`src/rtl/mig_eval_pkg.sv`:
```
// Shared constants, operand encoding and FSM state type for the
// majority-inverter-graph evaluator.
package mig_eval_pkg;

  localparam int MAX_NODES = 16;
  localparam int NUM_X     = 7;
  localparam int NUM_PAT   = 128;
  localparam int SEL_W     = 5;
  localparam int CFG_W     = 18;

  localparam logic [SEL_W-1:0] SEL_CONST0 = 5'd0;
  localparam logic [SEL_W-1:0] SEL_X0     = 5'd1;
  localparam logic [SEL_W-1:0] SEL_NODE0  = 5'd8;

  // cfg_data = {cA, selA, cB, selB, cC, selC}
  localparam int CA_BIT   = 17;
  localparam int SELA_LSB = 12;
  localparam int CB_BIT   = 11;
  localparam int SELB_LSB = 6;
  localparam int CC_BIT   = 5;
  localparam int SELC_LSB = 0;

  typedef enum logic [1:0] {
    ST_IDLE = 2'd0,
    ST_EVAL = 2'd1,
    ST_DONE = 2'd2
  } state_t;

endpackage

```
`src/rtl/mig_eval_seq_maj3.sv`:
```
// Shared three-input majority gate with per-operand complement.
module maj3_unit (
  input  logic a,
  input  logic b,
  input  logic c,
  input  logic ca,
  input  logic cb,
  input  logic cc,
  output logic y
);

  logic ax, bx, cx;

  assign ax = a ^ ca;
  assign bx = b ^ cb;
  assign cx = c ^ cc;
  assign y  = (ax & bx) | (ax & cx) | (bx & cx);

endmodule

```
`src/rtl/mig_eval_seq.sv`:
```
// Sequential MIG evaluator: walks a stored program of majority nodes one per
// cycle through a single MAJ3, either for one input vector or all 128.
module mig_eval_seq #(
  parameter int MAX_NODES = 16
) (
  input  logic         clk,
  input  logic         rst_n,
  input  logic         cfg_we,
  input  logic [3:0]   cfg_addr,
  input  logic [17:0]  cfg_data,
  input  logic [4:0]   num_nodes,
  input  logic         out_inv,
  input  logic         sweep,
  input  logic         start,
  input  logic [6:0]   x,
  output logic         busy,
  output logic         done,
  output logic         result,
  output logic [127:0] tt
);
  import mig_eval_pkg::*;

  localparam logic [4:0] MAXN = 5'(MAX_NODES);

  state_t               state_q, state_d;
  logic [CFG_W-1:0]     prog_q [MAX_NODES];
  logic [MAX_NODES-1:0] node_q;
  logic [3:0]           k_q;
  logic [6:0]           pat_q;
  logic [6:0]           x_q;
  logic [4:0]           n_q;
  logic                 inv_q;
  logic                 sweep_q;
  logic                 result_q;
  logic [127:0]         tt_q;

  logic [CFG_W-1:0]     cur;
  logic [6:0]           x_eff;
  logic [4:0]           n_start;
  logic                 last_node;
  logic                 last_pat;
  logic                 op_a, op_b, op_c;
  logic                 maj_y;

  // Node operands only see nodes already computed in this pattern.
  function automatic logic operand(input logic [4:0]           sel,
                                   input logic [6:0]           xv,
                                   input logic [MAX_NODES-1:0] nodes,
                                   input logic [3:0]           k);
    logic [4:0] j;
    logic       v;
    v = 1'b0;
    j = sel - SEL_NODE0;
    if (sel == SEL_CONST0) begin
      v = 1'b0;
    end else if (sel < SEL_NODE0) begin
      v = xv[3'(sel - SEL_X0)];
    end else if ((sel < SEL_NODE0 + 5'd16) && (j < {1'b0, k})) begin
      v = nodes[j[3:0]];
    end
    return v;
  endfunction

  assign cur       = prog_q[k_q];
  assign x_eff     = sweep_q ? pat_q : x_q;
  assign n_start   = (num_nodes > MAXN) ? MAXN : num_nodes;
  assign last_node = ({1'b0, k_q} == (n_q - 5'd1));
  assign last_pat  = (pat_q == 7'h7f);

  assign op_a = operand(cur[SELA_LSB +: SEL_W], x_eff, node_q, k_q);
  assign op_b = operand(cur[SELB_LSB +: SEL_W], x_eff, node_q, k_q);
  assign op_c = operand(cur[SELC_LSB +: SEL_W], x_eff, node_q, k_q);

  maj3_unit u_maj3 (
    .a  (op_a),
    .b  (op_b),
    .c  (op_c),
    .ca (cur[CA_BIT]),
    .cb (cur[CB_BIT]),
    .cc (cur[CC_BIT]),
    .y  (maj_y)
  );

  always_ff @(posedge clk) begin
    if (!rst_n) state_q <= ST_IDLE;
    else        state_q <= state_d;
  end

  always_comb begin
    state_d = state_q;
    busy    = 1'b0;
    done    = 1'b0;
    case (state_q)
      ST_IDLE: begin
        if (start) state_d = (n_start == 5'd0) ? ST_DONE : ST_EVAL;
      end
      ST_EVAL: begin
        busy = 1'b1;
        if (last_node && (!sweep_q || last_pat)) state_d = ST_DONE;
      end
      ST_DONE: begin
        done    = 1'b1;
        state_d = ST_IDLE;
      end
      default: state_d = ST_IDLE;
    endcase
  end

  always_ff @(posedge clk) begin
    if (!rst_n) begin
      for (int i = 0; i < MAX_NODES; i++) prog_q[i] <= '0;
      node_q   <= '0;
      k_q      <= '0;
      pat_q    <= '0;
      x_q      <= '0;
      n_q      <= '0;
      inv_q    <= 1'b0;
      sweep_q  <= 1'b0;
      result_q <= 1'b0;
      tt_q     <= '0;
    end else begin
      if (cfg_we && (state_q != ST_EVAL)) prog_q[cfg_addr] <= cfg_data;

      case (state_q)
        ST_IDLE: begin
          if (start) begin
            x_q     <= x;
            n_q     <= n_start;
            inv_q   <= out_inv;
            sweep_q <= sweep;
            pat_q   <= '0;
            k_q     <= '0;
            node_q  <= '0;
            // Empty program: the function is just the output polarity.
            if (n_start == 5'd0) begin
              if (sweep) tt_q     <= {128{out_inv}};
              else       result_q <= out_inv;
            end
          end
        end
        ST_EVAL: begin
          node_q[k_q] <= maj_y;
          if (last_node) begin
            k_q    <= '0;
            node_q <= '0;
            if (sweep_q) begin
              tt_q[pat_q] <= maj_y ^ inv_q;
              pat_q       <= pat_q + 7'd1;
            end else begin
              result_q <= maj_y ^ inv_q;
            end
          end else begin
            k_q <= k_q + 4'd1;
          end
        end
        default: ;
      endcase
    end
  end

  assign result = result_q;
  assign tt     = tt_q;

endmodule

```
`config.mk`:
```
export PLATFORM = asap7
export DESIGN_NAME = mig_eval_seq
export DESIGN_NICKNAME = d
export VERILOG_FILES = /design/src/rtl/mig_eval_pkg.sv /design/src/rtl/mig_eval_seq_maj3.sv /design/src/rtl/mig_eval_seq.sv
export SDC_FILE = /design/constraint.sdc
export NUM_CORES = 1
export LEC_CHECK = 0
export BUFFER_PORTS_ARGS = -buffer_cell BUFx2_ASAP7_75t_R
export CAP_MARGIN = 20
export CELL_PAD_IN_SITES_DETAIL_PLACEMENT = 0
export CELL_PAD_IN_SITES_GLOBAL_PLACEMENT = 1
export CORE_ASPECT_RATIO = 1.1
export CORE_MARGIN = 1.2
export CORE_UTILIZATION = 27
export CORNER = BC
export CTS_CLUSTER_DIAMETER = 50
export DETAILED_ROUTE_END_ITERATION = 8
export PLACE_DENSITY_LB_ADDON = 0.1
export SYNTH_ARGS = -nofsm -noshare
export SYNTH_HDL_FRONTEND = slang
export SYNTH_HIERARCHICAL = 1
export SYNTH_MINIMUM_KEEP_SIZE = 0
export SYNTH_SLANG_ARGS = --single-unit
```
`constraint.sdc`:
```
# times in ps, capacitances in fF
create_clock -name clk -period 670 [get_ports clk]
set_clock_uncertainty 20 [all_clocks]
set_input_delay 100.5 -clock clk [delete_from_list [all_inputs] [get_ports clk]]
set_output_delay 100.5 -clock clk [all_outputs]
set_load 0.5 [all_outputs]
```
Word level (Yosys, flattened, before mapping)
Memory sizes are Yosys's and may differ from the RTL's. A register that Yosys moved wholly into a read port is not among the register bits.
Index checks and enable logic that the tools add are counted.
{"block": "totals", "reg_bits": 172, "out_inout_bits": 131, "memories": 1, "mem_bits_ro": 0, "latch_bits": 0, "ram_bits": 288}
{"block": "op_classes", "add_sub_neg": 9, "n_reduce_logical": 22, "mul": 0, "n_mux": 66, "eq_ne": 13, "n_shift": 0, "n_lt_le_gt_ge": 20, "n_bitwise": 9, "n_div": 0}
{"memory": "prog_q", "depth": 16, "width": 18, "read_ports": 1, "rd_ports_with_merged_regs": 1, "wr": 16, "line_no": "mig_eval_seq.sv:26", "rtl": "logic [CFG_W-1:0] prog_q [MAX_NODES];"}
{"cell": "$mux W128", "n": 5}
{"cell": "$pmux W128 S2", "n": 1}
{"cell": "$bwmux W128", "n": 1}
{"cell": "$mux W16", "n": 2}
{"cell": "$pmux W16 S2", "n": 1}
{"cell": "$mux W1", "n": 29}
{"cell": "$mux W7", "n": 4}
{"cell": "$logic_not A5 Y1", "n": 4}
{"cell": "$lt A4 B5 Y1 const B", "n": 4}
{"cell": "$mux W4", "n": 5}
{"cell": "$mux W18", "n": 1}
{"cell": "$reduce_or A18 Y1", "n": 1}
{"cell": "$bwmux W16", "n": 1}
{"cell": "$ne A2 B2 Y1 const B", "n": 8}
{"cell": "$lt A5 B4 Y1", "n": 3}
{"cell": "$lt A5 B4 Y1 const B", "n": 3}
{"cell": "$lt A5 B5 Y1 const B", "n": 3}
{"cell": "$sub A5 B4 Y5 const B", "n": 3}
{"cell": "$pmux W7 S2", "n": 1}
{"cell": "$bmux W1 S4", "n": 3}
{"cell": "$lt A3 B4 Y1 const B", "n": 3}
{"cell": "$reduce_and A6 Y1", "n": 2}
{"cell": "$bmux W1 S3", "n": 3}
{"cell": "$sub A3 B1 Y3 const B", "n": 3}
{"cell": "29 further kinds", "n": 45}

Depth between registers and ports, before layout
Gate-level depths: netlist of run 1.
{"block": "depth", "word_depth": 15, "mapped_depth": 21}

Hierarchy
Netlist of run 1, hierarchy kept.
{"mod": "mig_eval_seq", "instances": 1, "cells_each": 2831, "seq_area_each_um2": 135.302, "area_per_inst_um2": 339.233}
{"mod": "maj3_unit", "instances": 1, "cells_each": 4, "seq_area_each_um2": 0.000, "area_per_inst_um2": 0.642}

Least setup slack after synthesis of run 1
Ideal clock, no wire load.
{"block": "synth_timing", "kind": "reg2reg", "start": "register (tool-made name)", "end": "register tt_q[107] (netlist: tt[107])", "path_buffers": 4, "period_less_slack_ps": 495.4, "path_stages_with_launch": 21, "path_slack_ps": 174.6, "setup_ps": 15.2, "required_time_ps": 634.8, "arrival_time_ps": 460.3, "path_cell_list": "DFFHQNx1 BUFx4f NAND2x1 OA21x2 AOI211x1 OR3x1 BUFx2 AO32x1 AO222x2 OA211x2 AND5x1 OR3x1 XOR2x1 MAJx2 XNOR2x2 AND3x1 AO21x1 BUFx2 OR2x2 BUFx2 OA211x2"}
{"element": "to (signal assigned)", "line_no": "mig_eval_seq.sv:136", "rtl": "if (sweep) tt_q <= {128{out_inv}};"}
{"element": "to (signal, indexed assignment)", "line_no": "mig_eval_seq.sv:147", "rtl": "tt_q[pat_q] <= maj_y ^ inv_q;"}
{"element": "to (decl)", "line_no": "mig_eval_seq.sv:35", "rtl": "logic [127:0] tt_q;"}

==> results_dict.tcl, run 1 <==
set metrics [dict create \
    io_pins 171 \
    swShare_pct 28.1 \
    tightest_slew_ps 255 \
    place.gp.congestion 0.567 \
    drive_gt1_share_pct 24.2 \
    rsz0062_at_grt "false" \
    fin_tns_setup_ps 0 \
    ir_drop_mv 2.38 \
    numClockSinks 464 \
    cts_hold_buffers 0 \
    cpMaxStageDelayCell "DFFHQNx3" \
    busiest_layer "M2" \
    initial_core_util_pct 27.2 \
    worst_setup_path_start_kind "flop" \
    status "finished, final reports clean" \
    insertion_delay_ps 83 \
    cp_cell_sequence "BUFx6f, BUFx3, NAND2x1, OA211x2, OA33x2, AND2x2, OA211x2, OA21x2, OR3x1, AO33x2, XOR2x2, MAJx2, XNOR2x2, AND3x1, AO21x1, OR2x2, OA211x2" \
    cp_max_fo 36 \
    utilization_pct 28.5 \
    cp.required_ps 715 \
    placement.cell_area_um2 344 \
    final_max_slew_viol_count 0 \
    clockPowerShare_pct 35.0 \
    crit_type "reg -> reg" \
    dp_slack_ps 80.2 \
    grt_pass1_wl_um 15200 \
    finalHoldWorstSlack_ps 17.8 \
    grt_max_degree 127 \
    cap_violations 0 \
    drt_iter0_drc 678 \
    yosysUniqueCellTypes 47 \
    fin_ws_ps 79.3 \
    die_y_um 39.6 \
    vias 25800 \
    slowest_delay_ps 74 \
    drt_first_pass_iters 5 \
    path_common_cell "OA211x2" \
    syn_area_um2 340 \
    max_freq_mhz 1690 \
    synth_seq_cells 464 \
    drc 0 \
    coreArea_um2 1250 \
    m2_usage_pct 20.6 \
    mostFrequentLayoutCells "DFFHQNx1, INVx1, AO21x1" \
    cp-end-kind "flop" \
    wl_um 11000 \
    cts_root_buf "BUFx8" \
    m4_usage_pct 1.75 \
    antenna_cells 0 \
    slew_headroom_pct 20.3 \
    seqPwrFrac_pct 46.9 \
    post-route-period-util_pct 88.2 \
    portBuffers 170 \
    die_w_um 36.2 \
    synthToLayoutAreaGrowth_pct 4.57 \
    cts_tree "done" \
    grt_pass1_vias 22200 \
    grt.total_usage_pct 8.79 \
    combPwrFrac_pct 18.1 \
    synthFlopType "DFFHQNx1" \
    cts_buffer_depth 3 \
    ys_seq_area_share_pct 39.8 \
    worstPathArrival_ps 636 \
    power_density_nw_per_um2 6870 \
    design_area_um2 355 \
    p_int_mw 1.76 \
    die_area_um2 1440 \
    grt_util_m3_pct 18.7 \
    synth_nets 2875 \
    synthCells 2835 \
    overflow 0 \
    p_leak_nw 244 \
    synth_warnings 33 \
    wl_per_cell_um 3.48 \
    fin_crit_ps 591 \
    final_common_cell "DFFHQNx1" \
    cts-buffers-inserted 27 \
    syn_area_per_cell_um2 0.120 \
    htreeDepth 1 \
    hold_viol_final 0 \
    post_cts_resized 0 \
    final_nets 2854 \
    post_cts.repair.setup_buffers 0 \
    hold_class "in -> reg" \
    antenna_left 0 \
    async_flop_share_pct 0 \
    power.switching_mw 0.687 \
    final-setup-viol-count 0 \
    path_clk_slew_ps 14 \
    hpwl_um 7050 \
    viasPerCell 8.13 \
    row_count 137 \
]
==> cells in the mapped netlist, types with 23 or more instances <==
| library cell | n | area share, % |
|---|---|---|
| AO21x1 | 367 | 9.4 |
| BUFx2 | 195 | 4.2 |
| OR3x1 | 75 | 1.9 |
| NAND2x1 | 201 | 5.2 |
| AOI21x1 | 23 | 0.79 |
| OA211x2 | 288 | 9.9 |
| DFFHQNx1 | 464 | 40 |
| NOR2x1 | 26 | 0.67 |
| AND2x2 | 63 | 1.6 |
| OA21x2 | 43 | 1.3 |
| INVx1 | 456 | 5.9 |
| OAI21x1 | 142 | 4.9 |
| AND3x1 | 339 | 8.7 |
==> flip-flops by register name (all words and copies together), names as in the netlist, named ones only <==
| signal | count |
|---|---|
| node_q | 16 |
| result | 1 |
| prog_q | 288 |
| sweep_q | 1 |
| pat_q | 7 |
| x_q | 7 |
| k_q | 4 |
| state_q | 2 |
| tt | 128 |
| n_q | 5 |
| inv_q | 1 |
==> worst paths after layout <==
kind	slack (ps)	start	depth (start not counted)	end
min	18	x[5]	2	x_q[5]$_SDFFE_PN0P_
max reg2reg	79	flop	17	tt[33]$_SDFFE_PN0P_
max	79	flop	17	tt[33]$_SDFFE_PN0P_
min reg2reg	27	tt[31]$_SDFFE_PN0P_	2	tt[31]$_SDFFE_PN0P_
==> metal layers <==
metal | part of all wire [%] | up-vias | wire length, um
M1 | - | 9523 | -
M2 | 41 | 14800 | 4560
M3 | 50 | 1312 | 5480
M4 | 6.8 | 150 | 752
M5 | 2.2 | 0 | 240
M6 | 0 | 0 | 0
M7 | 0 | - | 0
==> cells by family after synthesis <==
kind of cell,synth area share (%)
buffers and inverters,12.0
XOR/XNOR,0.390
flip-flops,39.8
AND/OR/NAND/NOR,19.3
adder cells (fa/ha/maj),0.232
AO/OA/AOI/OAI,28.2
==> per-stage QoR <==
| step | cells | total power, mW |
|---|---|---|
| final | 3174 | 2.44 |
| after CTS | 3174 | 2.46 |
| after floorplan | 2835 | 1.55 |
| after detailed placement | 3128 | 1.63 |
| after global placement | 3128 | 1.63 |
| after global routing | 3174 | 2.51 |
==> worst max-delay path: cells and delay by family (launching register included) <==
| kind | cells | cell delay (ps) |
|---|---|---|
| AO/OA/AOI/OAI | 7 | 208 |
| buffers and inverters | 2 | 62 |
| XOR/XNOR | 2 | 45 |
| adder cells (fa/ha/maj) | 1 | 18 |
| flip-flops | 1 | 74 |
| AND/OR/NAND/NOR | 5 | 114 |
==> cell type report <==
cell class                 instances  area [um2]
timing repair buffer             193        15.0
fill                            5757         893
clock inverter                     1      0.0729
inverter                         460        20.2
multi-input combinational       1668         164
clock buffer                      45        11.1
sequential                       464         135
tap                              343        10.0
==> power by group through the flow <==
stage / Combinational, mW / Sequential [mW] / Clock, mW
detailed placement: 0.446 / 1.18 / 0
global placement: 0.444 / 1.18 / 0
global route: 0.467 / 1.15 / 0.897
floorplan: 0.385 / 1.17 / 0
CTS: 0.447 / 1.15 / 0.871
finish: 0.443 / 1.14 / 0.855
Note: power is estimated with default switching activity, not from simulation.
==> inputs of run 2 (changes only) <==
Settings changed: GPL_TIMING_DRIVEN set to 0.
Clock period 670 ps to 480 ps, I/O delays scaled along.
==> run 2 against run 1 <==
- first-iteration DRC count up 5.9%
- maximum frequency grew 13%
- count of clock-buffer cells in the layout decreased by 1
- critical path depth up 3
- critical endpoint is now tt[70]$_SDFFE_PN0P_
- clock power increased by 35%
- sequential cell count unchanged
- global-route usage rose by 0.88 points
- die area stayed put
- design area up 8.9%
- largest power group unchanged
- routed wire length rose by 9.6%
- hold slack worse by 11 ps
- total power is 46% higher
- the flow now finishes with violations (setup timing)
==> results_dict.tcl, run 2 (synthesis gave the netlist of run 1 again) <==
set metrics [dict create \
    max_freq_mhz 1910 \
    overflow 0 \
    drc 0 \
    portBuffers 170 \
    final-setup-viol-count 129 \
    regMostFlops "prog_q" \
    cts_root_buf "BUFx8" \
    hold_viol_final 0 \
    wl_um 12100 \
    synthToLayoutAreaGrowth_pct 13.9 \
    p_leak_nw 280 \
    post-route-period-util_pct 109 \
    antenna_cells 0 \
    die_y_um 39.6 \
    grt.total_usage_pct 9.67 \
    cp_cell_sequence "BUFx6f, BUFx12f, OA211x2, OA33x2, NAND2x2, BUFx6f, OR2x2, OA211x2, OAI21x1, OA21x2, AO33x2, XOR2x2, MAJx2, XNOR2x2, AND3x1, AO21x2, BUFx6f, OR2x6, BUFx12f, OA211x2" \
    place.gp.congestion 0.582 \
    power.switching_mw 1.03 \
    cts_tree "done" \
    drt_first_pass_iters 4 \
    insertion_delay_ps 80 \
    grt_pass1_wl_um 16500 \
    hold_class "in -> reg" \
    critPathBufInv 5 \
    rsz0062_at_grt "true" \
    grt_pass1_vias 24200 \
    violations "setup timing" \
    tightest_slew_ps 86.0 \
    cap_violations 0 \
    die_area_um2 1440 \
    slew_headroom_pct 73.1 \
    seqPwrFrac_pct 44.5 \
    swShare_pct 28.9 \
    die_w_um 36.2 \
    row_count 137 \
    cp-end-kind "flop" \
    largest_reg_flops 288 \
    combPwrFrac_pct 23.3 \
    drive_gt1_share_pct 32.5 \
    cts-buffers-inserted 27 \
    path_clk_slew_ps 14 \
    initial_core_util_pct 27.2 \
    power_density_nw_per_um2 9230 \
    fin_crit_ps 524 \
    viasPerCell 7.79 \
    vias 27200 \
    grt_max_degree 22 \
    cp.required_ps 531 \
    io_pins 171 \
    mostFrequentLayoutCells "DFFHQNx1, INVx1, BUFx2" \
    final_max_slew_viol_count 0 \
    worstPathArrival_ps 576 \
    final_nets 3173 \
    final_common_cell "DFFHQNx1" \
    cts_buffer_depth 3 \
    clockPowerShare_pct 32.3 \
    ir_drop_mv 3.38 \
    antenna_left 0 \
    htreeDepth 1 \
    numClockSinks 464 \
    drt_iter0_drc 718 \
    cpMaxStageDelayCell "DFFHQNx2" \
    cp_max_fo 8 \
    hpwl_um 9040 \
    cpLargestDelayFamily "compound AO/OA/AOI/OAI gates" \
    coreArea_um2 1250 \
    wl_per_cell_um 3.46 \
    worst_setup_path_start_kind "flop" \
    p_int_mw 2.54 \
    crit_type "reg -> reg" \
    finalHoldWorstSlack_ps 6.62 \
    slowest_delay_ps 55 \
    status "finished, violations left" \
    fin_ws_ps -44.2 \
    fin_tns_setup_ps -4808 \
]
==> run 2: power groups by stage <==
stage	Clock [mW]	Sequential, mW	Combinational (mW)
after detailed placement	0	1.64	0.730
final	1.15	1.59	0.832
after global routing	1.21	1.59	0.867
after global placement	0	1.64	0.728
after floorplan	0	1.63	0.540
after CTS	1.17	1.59	0.819
==> run 2: path summary, 6_finish.rpt <==
path / start / endpoint / slack, ps / cells after the start
max: flop / tt[70]$_SDFFE_PN0P_ / -44 / 20
min: cfg_data[8] / prog_q[12][8]$_SDFFCE_PN0P_ / 7 / 3
max reg2reg: flop / tt[70]$_SDFFE_PN0P_ / -44 / 20
min reg2reg: tt[55]$_SDFFE_PN0P_ / tt[55]$_SDFFE_PN0P_ / 26 / 2
==> run 2: layout make-up <==
class | instances | area, um2
Buffer | 241 | 23.8
Clock buffer | 44 | 10.5
Clock inverter | 2 | 0.146
Fill cell | 5989 | 861
Inverter | 460 | 20.2
Multi-Input combinational cell | 1668 | 165
Sequential cell | 464 | 135
Tap cell | 343 | 10.0
Timing Repair Buffer | 271 | 21.8
==> run 2: tightest hold or removal path, delay by kind of cell <==
family / cells / cell delay, ps
buffers and inverters: 2 / 28
AOI/OAI and AO/OA: 1 / 17
==> run 2: per-stage QoR <==
step                      cells  util (%)  power [mW]  cell area, um2  setup WS (ps)
after floorplan            2835         -        2.17             340         0.0276
after global placement     3348      29.1        2.37             363           -121
after detailed placement   3348      29.1        2.37             363           -123
after CTS                  3484      30.9        3.58             385          -38.0
after global routing       3493      31.0        3.67             387          -50.8
final                      3493      31.0        3.58             387          -44.2
==> run 2: per-layer routing <==
metal	global-route usage [%]	wire [um]	vias up
M7	0	0	-
M6	0	0	0
M5	1.16	185	0
M4	1.61	730	145
M3	22.6	6570	1340
M2	20.8	4600	15600
M1	-	-	10200
==> run 2: timing repair <==
item | CTS | global route
setup buffers | 32 | 7
pin swaps | 22 | 24
hold buffers | 54 | 0
cloned | 4 | 4
gates resized for setup | 114 | 23
hold endpoints to repair | 120 | 0
setup endpoints to repair | 145 | 139
==> inputs of run 3 (changes only) <==
--- a/config.mk
+++ b/config.mk
@@ -8,6 +8,4 @@
 export BUFFER_PORTS_ARGS = -buffer_cell BUFx2_ASAP7_75t_R
 export CAP_MARGIN = 20
-export CELL_PAD_IN_SITES_DETAIL_PLACEMENT = 0
-export CELL_PAD_IN_SITES_GLOBAL_PLACEMENT = 1
 export CORE_ASPECT_RATIO = 1.1
 export CORE_MARGIN = 1.2
@@ -17,5 +15,4 @@
 export DETAILED_ROUTE_END_ITERATION = 8
 export GPL_TIMING_DRIVEN = 0
-export PLACE_DENSITY_LB_ADDON = 0.1
 export SYNTH_ARGS = -nofsm -noshare
 export SYNTH_HDL_FRONTEND = slang
--- a/constraint.sdc
+++ b/constraint.sdc
@@ -4,3 +4,3 @@
 set_input_delay 72 -clock clk [delete_from_list [all_inputs] [get_ports clk]]
 set_output_delay 72 -clock clk [all_outputs]
-set_load 0.5 [all_outputs]
+set_load 5 [all_outputs]
==> run 3 against run 2 <==
- the flow still finishes with violations (setup timing)
- register-to-register slack improved by 8 ps
- design area decreased by 0.38%
- sequential power about the same
- setup slack improved by 7.9 ps
- count of clock-buffer cells in the layout decreased by 4
- sequential share of layout area increased by 0.13 points
- global-route usage decreased by 1.5 points
- hold slack got worse by 1.4 ps
- cell count decreased by 0.60%
- highest routed layer is now M6
==> results_dict.tcl, run 3 (synthesis gave the netlist of run 1 again) <==
set metrics [dict create \
    status "finished, violations left" \
    violations "setup timing" \
    hold_viol_final 0 \
    cp.required_ps 536 \
    mostFrequentLayoutCells "DFFHQNx1, INVx1, BUFx2" \
    final_cells 3472 \
    p_int_mw 2.53 \
    insertion_delay_ps 81 \
    die_area_um2 1440 \
    drive_gt1_share_pct 32.0 \
    die_w_um 36.2 \
    design_area_um2 386 \
    design_power_total_mw 3.61 \
    slowest_delay_ps 51 \
    path_common_cell "OA211x2" \
    final_nets 3151 \
    row_count 137 \
    crit_type "reg -> reg" \
    worst_setup_path_start_kind "flop" \
    fin_crit_ps 516 \
    portBuffers 170 \
    io_pins 171 \
    swShare_pct 29.8 \
    final_common_cell "DFFHQNx1" \
    numClockSinks 464 \
    largest_reg_flops 288 \
    antenna_cells 0 \
    grt_pass1_vias 23200 \
    cp_max_fo 8 \
    critPathBufInv 5 \
    ir_drop_mv 4.32 \
    overflow 0 \
    p_leak_nw 278 \
    regMostFlops "prog_q" \
    cp-end-kind "flop" \
    coreArea_um2 1250 \
    cts_tree "done" \
    rsz0062_at_grt "true" \
    place.gp.congestion 0.601 \
    die_y_um 39.6 \
    hpwl_um 7620 \
    placed_cells 3348 \
    synthToLayoutAreaGrowth_pct 13.5 \
    worstPathArrival_ps 572 \
    drt_iter0_drc 726 \
    r2r_slack_ps -36 \
    viasPerCell 7.75 \
    max_freq_mhz 1940 \
    antenna_left 0 \
    hold_class "in -> reg" \
    combPwrFrac_pct 23.9 \
    fin_ws_ps -36.3 \
    initial_core_util_pct 27.2 \
    cts-buffers-inserted 26 \
    placement.cell_area_um2 363 \
    final_max_slew_viol_count 0 \
    path_clk_slew_ps 16 \
    tightest_slew_ps 80.5 \
    seqPwrFrac_pct 44.0 \
    cap_violations 0 \
    drt_first_pass_iters 5 \
    drc 0 \
    htreeDepth 1 \
    grt_max_degree 24 \
    cpMaxStageDelayCell "DFFHQNx2" \
    power_density_nw_per_um2 9370 \
    power.switching_mw 1.08 \
    cts_buffer_depth 3 \
    grt.total_usage_pct 8.16 \
    cp_cell_sequence "BUFx6f, BUFx4, OA211x2, AOI211x1, BUFx3, NOR3x2, OR3x1, OA211x2, OR4x1, AND5x1, OR3x1, XOR2x1, MAJx2, XNOR2x2, AND3x1, AO21x2, BUFx6f, OR2x6, BUFx12f, OA211x2" \
    vias 26900 \
    grt_pass1_wl_um 14400 \
    slew_headroom_pct 74.8 \
    cpLargestDelayFamily "simple AND/OR/NAND/NOR gates" \
    post-route-period-util_pct 108 \
    fillers 5841 \
    cts_root_buf "BUFx8" \
    utilization_pct 30.9 \
    clockPowerShare_pct 32.1 \
    wl_um 10200 \
    wl_per_cell_um 2.95 \
    final-setup-viol-count 129 \
]
run 3: cell types whose count changed in the layout (fill, tap and decap cells not counted), moves of 2 or more:
cell and change:
INVx6 +2, NAND2x1 -2, BUFx2 -23, NAND2x2 +2, OR2x2 +2, BUFx12f -2, OR2x6 -2, BUFx12 +4
BUFx3 -3
run 3: power groups by stage:
stage / combinational [mW] / sequential [mW] / clock, mW
after detailed placement: 0.764 / 1.64 / 0
final: 0.862 / 1.59 / 1.16
after CTS: 0.842 / 1.59 / 1.17
after global placement: 0.762 / 1.64 / 0
after floorplan: 0.600 / 1.63 / 0
after global routing: 0.889 / 1.59 / 1.21
run 3: area by class of cell:
class                   count  area, um2  area share [%]
multi-input cells        1668        165            42.8
clock buffers              40       10.2            2.64
inverters                 460       20.2            5.24
clock inverters             6       1.11           0.287
plain buffers             243       23.9            6.20
repair buffers            248       19.8            5.13
flip-flops and latches    464        135            35.1
well taps                 343       10.0            2.59
run 3: routing by layer:
metal / part of all wire [%] / global-route usage, % / wire (um) / up-vias
M6: 0.19 / 0.184 / 19 / 0
M2: 38 / 19.5 / 3920 / 14900
M7: 0 / 0 / 0 / -
M3: 49 / 17.1 / 5020 / 1755
M4: 11 / 1.68 / 1080 / 138
M5: 1.8 / 1.02 / 185 / 6
M1: - / - / - / 10100
run 3: final timing paths:
kind | start | to | cells past startpoint
worst max-delay path | flop | tt[99]$_SDFFE_PN0P_ | 20
worst min-delay path | x[0] | x_q[0]$_SDFFE_PN0P_ | 3
worst max register to register | flop | tt[99]$_SDFFE_PN0P_ | 20
worst min register to register | tt[55]$_SDFFE_PN0P_ | tt[55]$_SDFFE_PN0P_ | 2
run 3: worst register-to-register path, delay by kind of cell, from the launching register on:
kind,cells,stage delay [ps]
and+or+nand+nor,7,141
AOI/OAI and AO/OA,5,127
buffers and inverters,5,107
DFF,1,51
xor gates and xnor gates,2,42
adders and majority gates,1,27
run 3: stage by stage:
step / worst slack [ps] / hold WS [ps] / TNS [ps]
2_1_floorplan: 0.0276 / 23.4 / 0
3_3_place_gp: -88.6 / 24.7 / -8873
3_5_place_dp: -89.2 / 25.4 / -8954
4_1_cts: -27.0 / 0.140 / -2445
5_1_grt: -39.5 / 0.148 / -4032
6_report: -36.3 / 5.19 / -3442
run 3: timing repair:
| item | 4_1_cts | 5_1_grt |
|---|---|---|
| setup buffers | 25 | 9 |
| gates resized for setup | 107 | 26 |
| pin swaps | 35 | 43 |
| endpoints found under the setup margin | 139 | 129 |
| cloned | 6 | 1 |
| endpoints found under the hold margin | 118 | 2 |
| hold buffers | 35 | 2 |
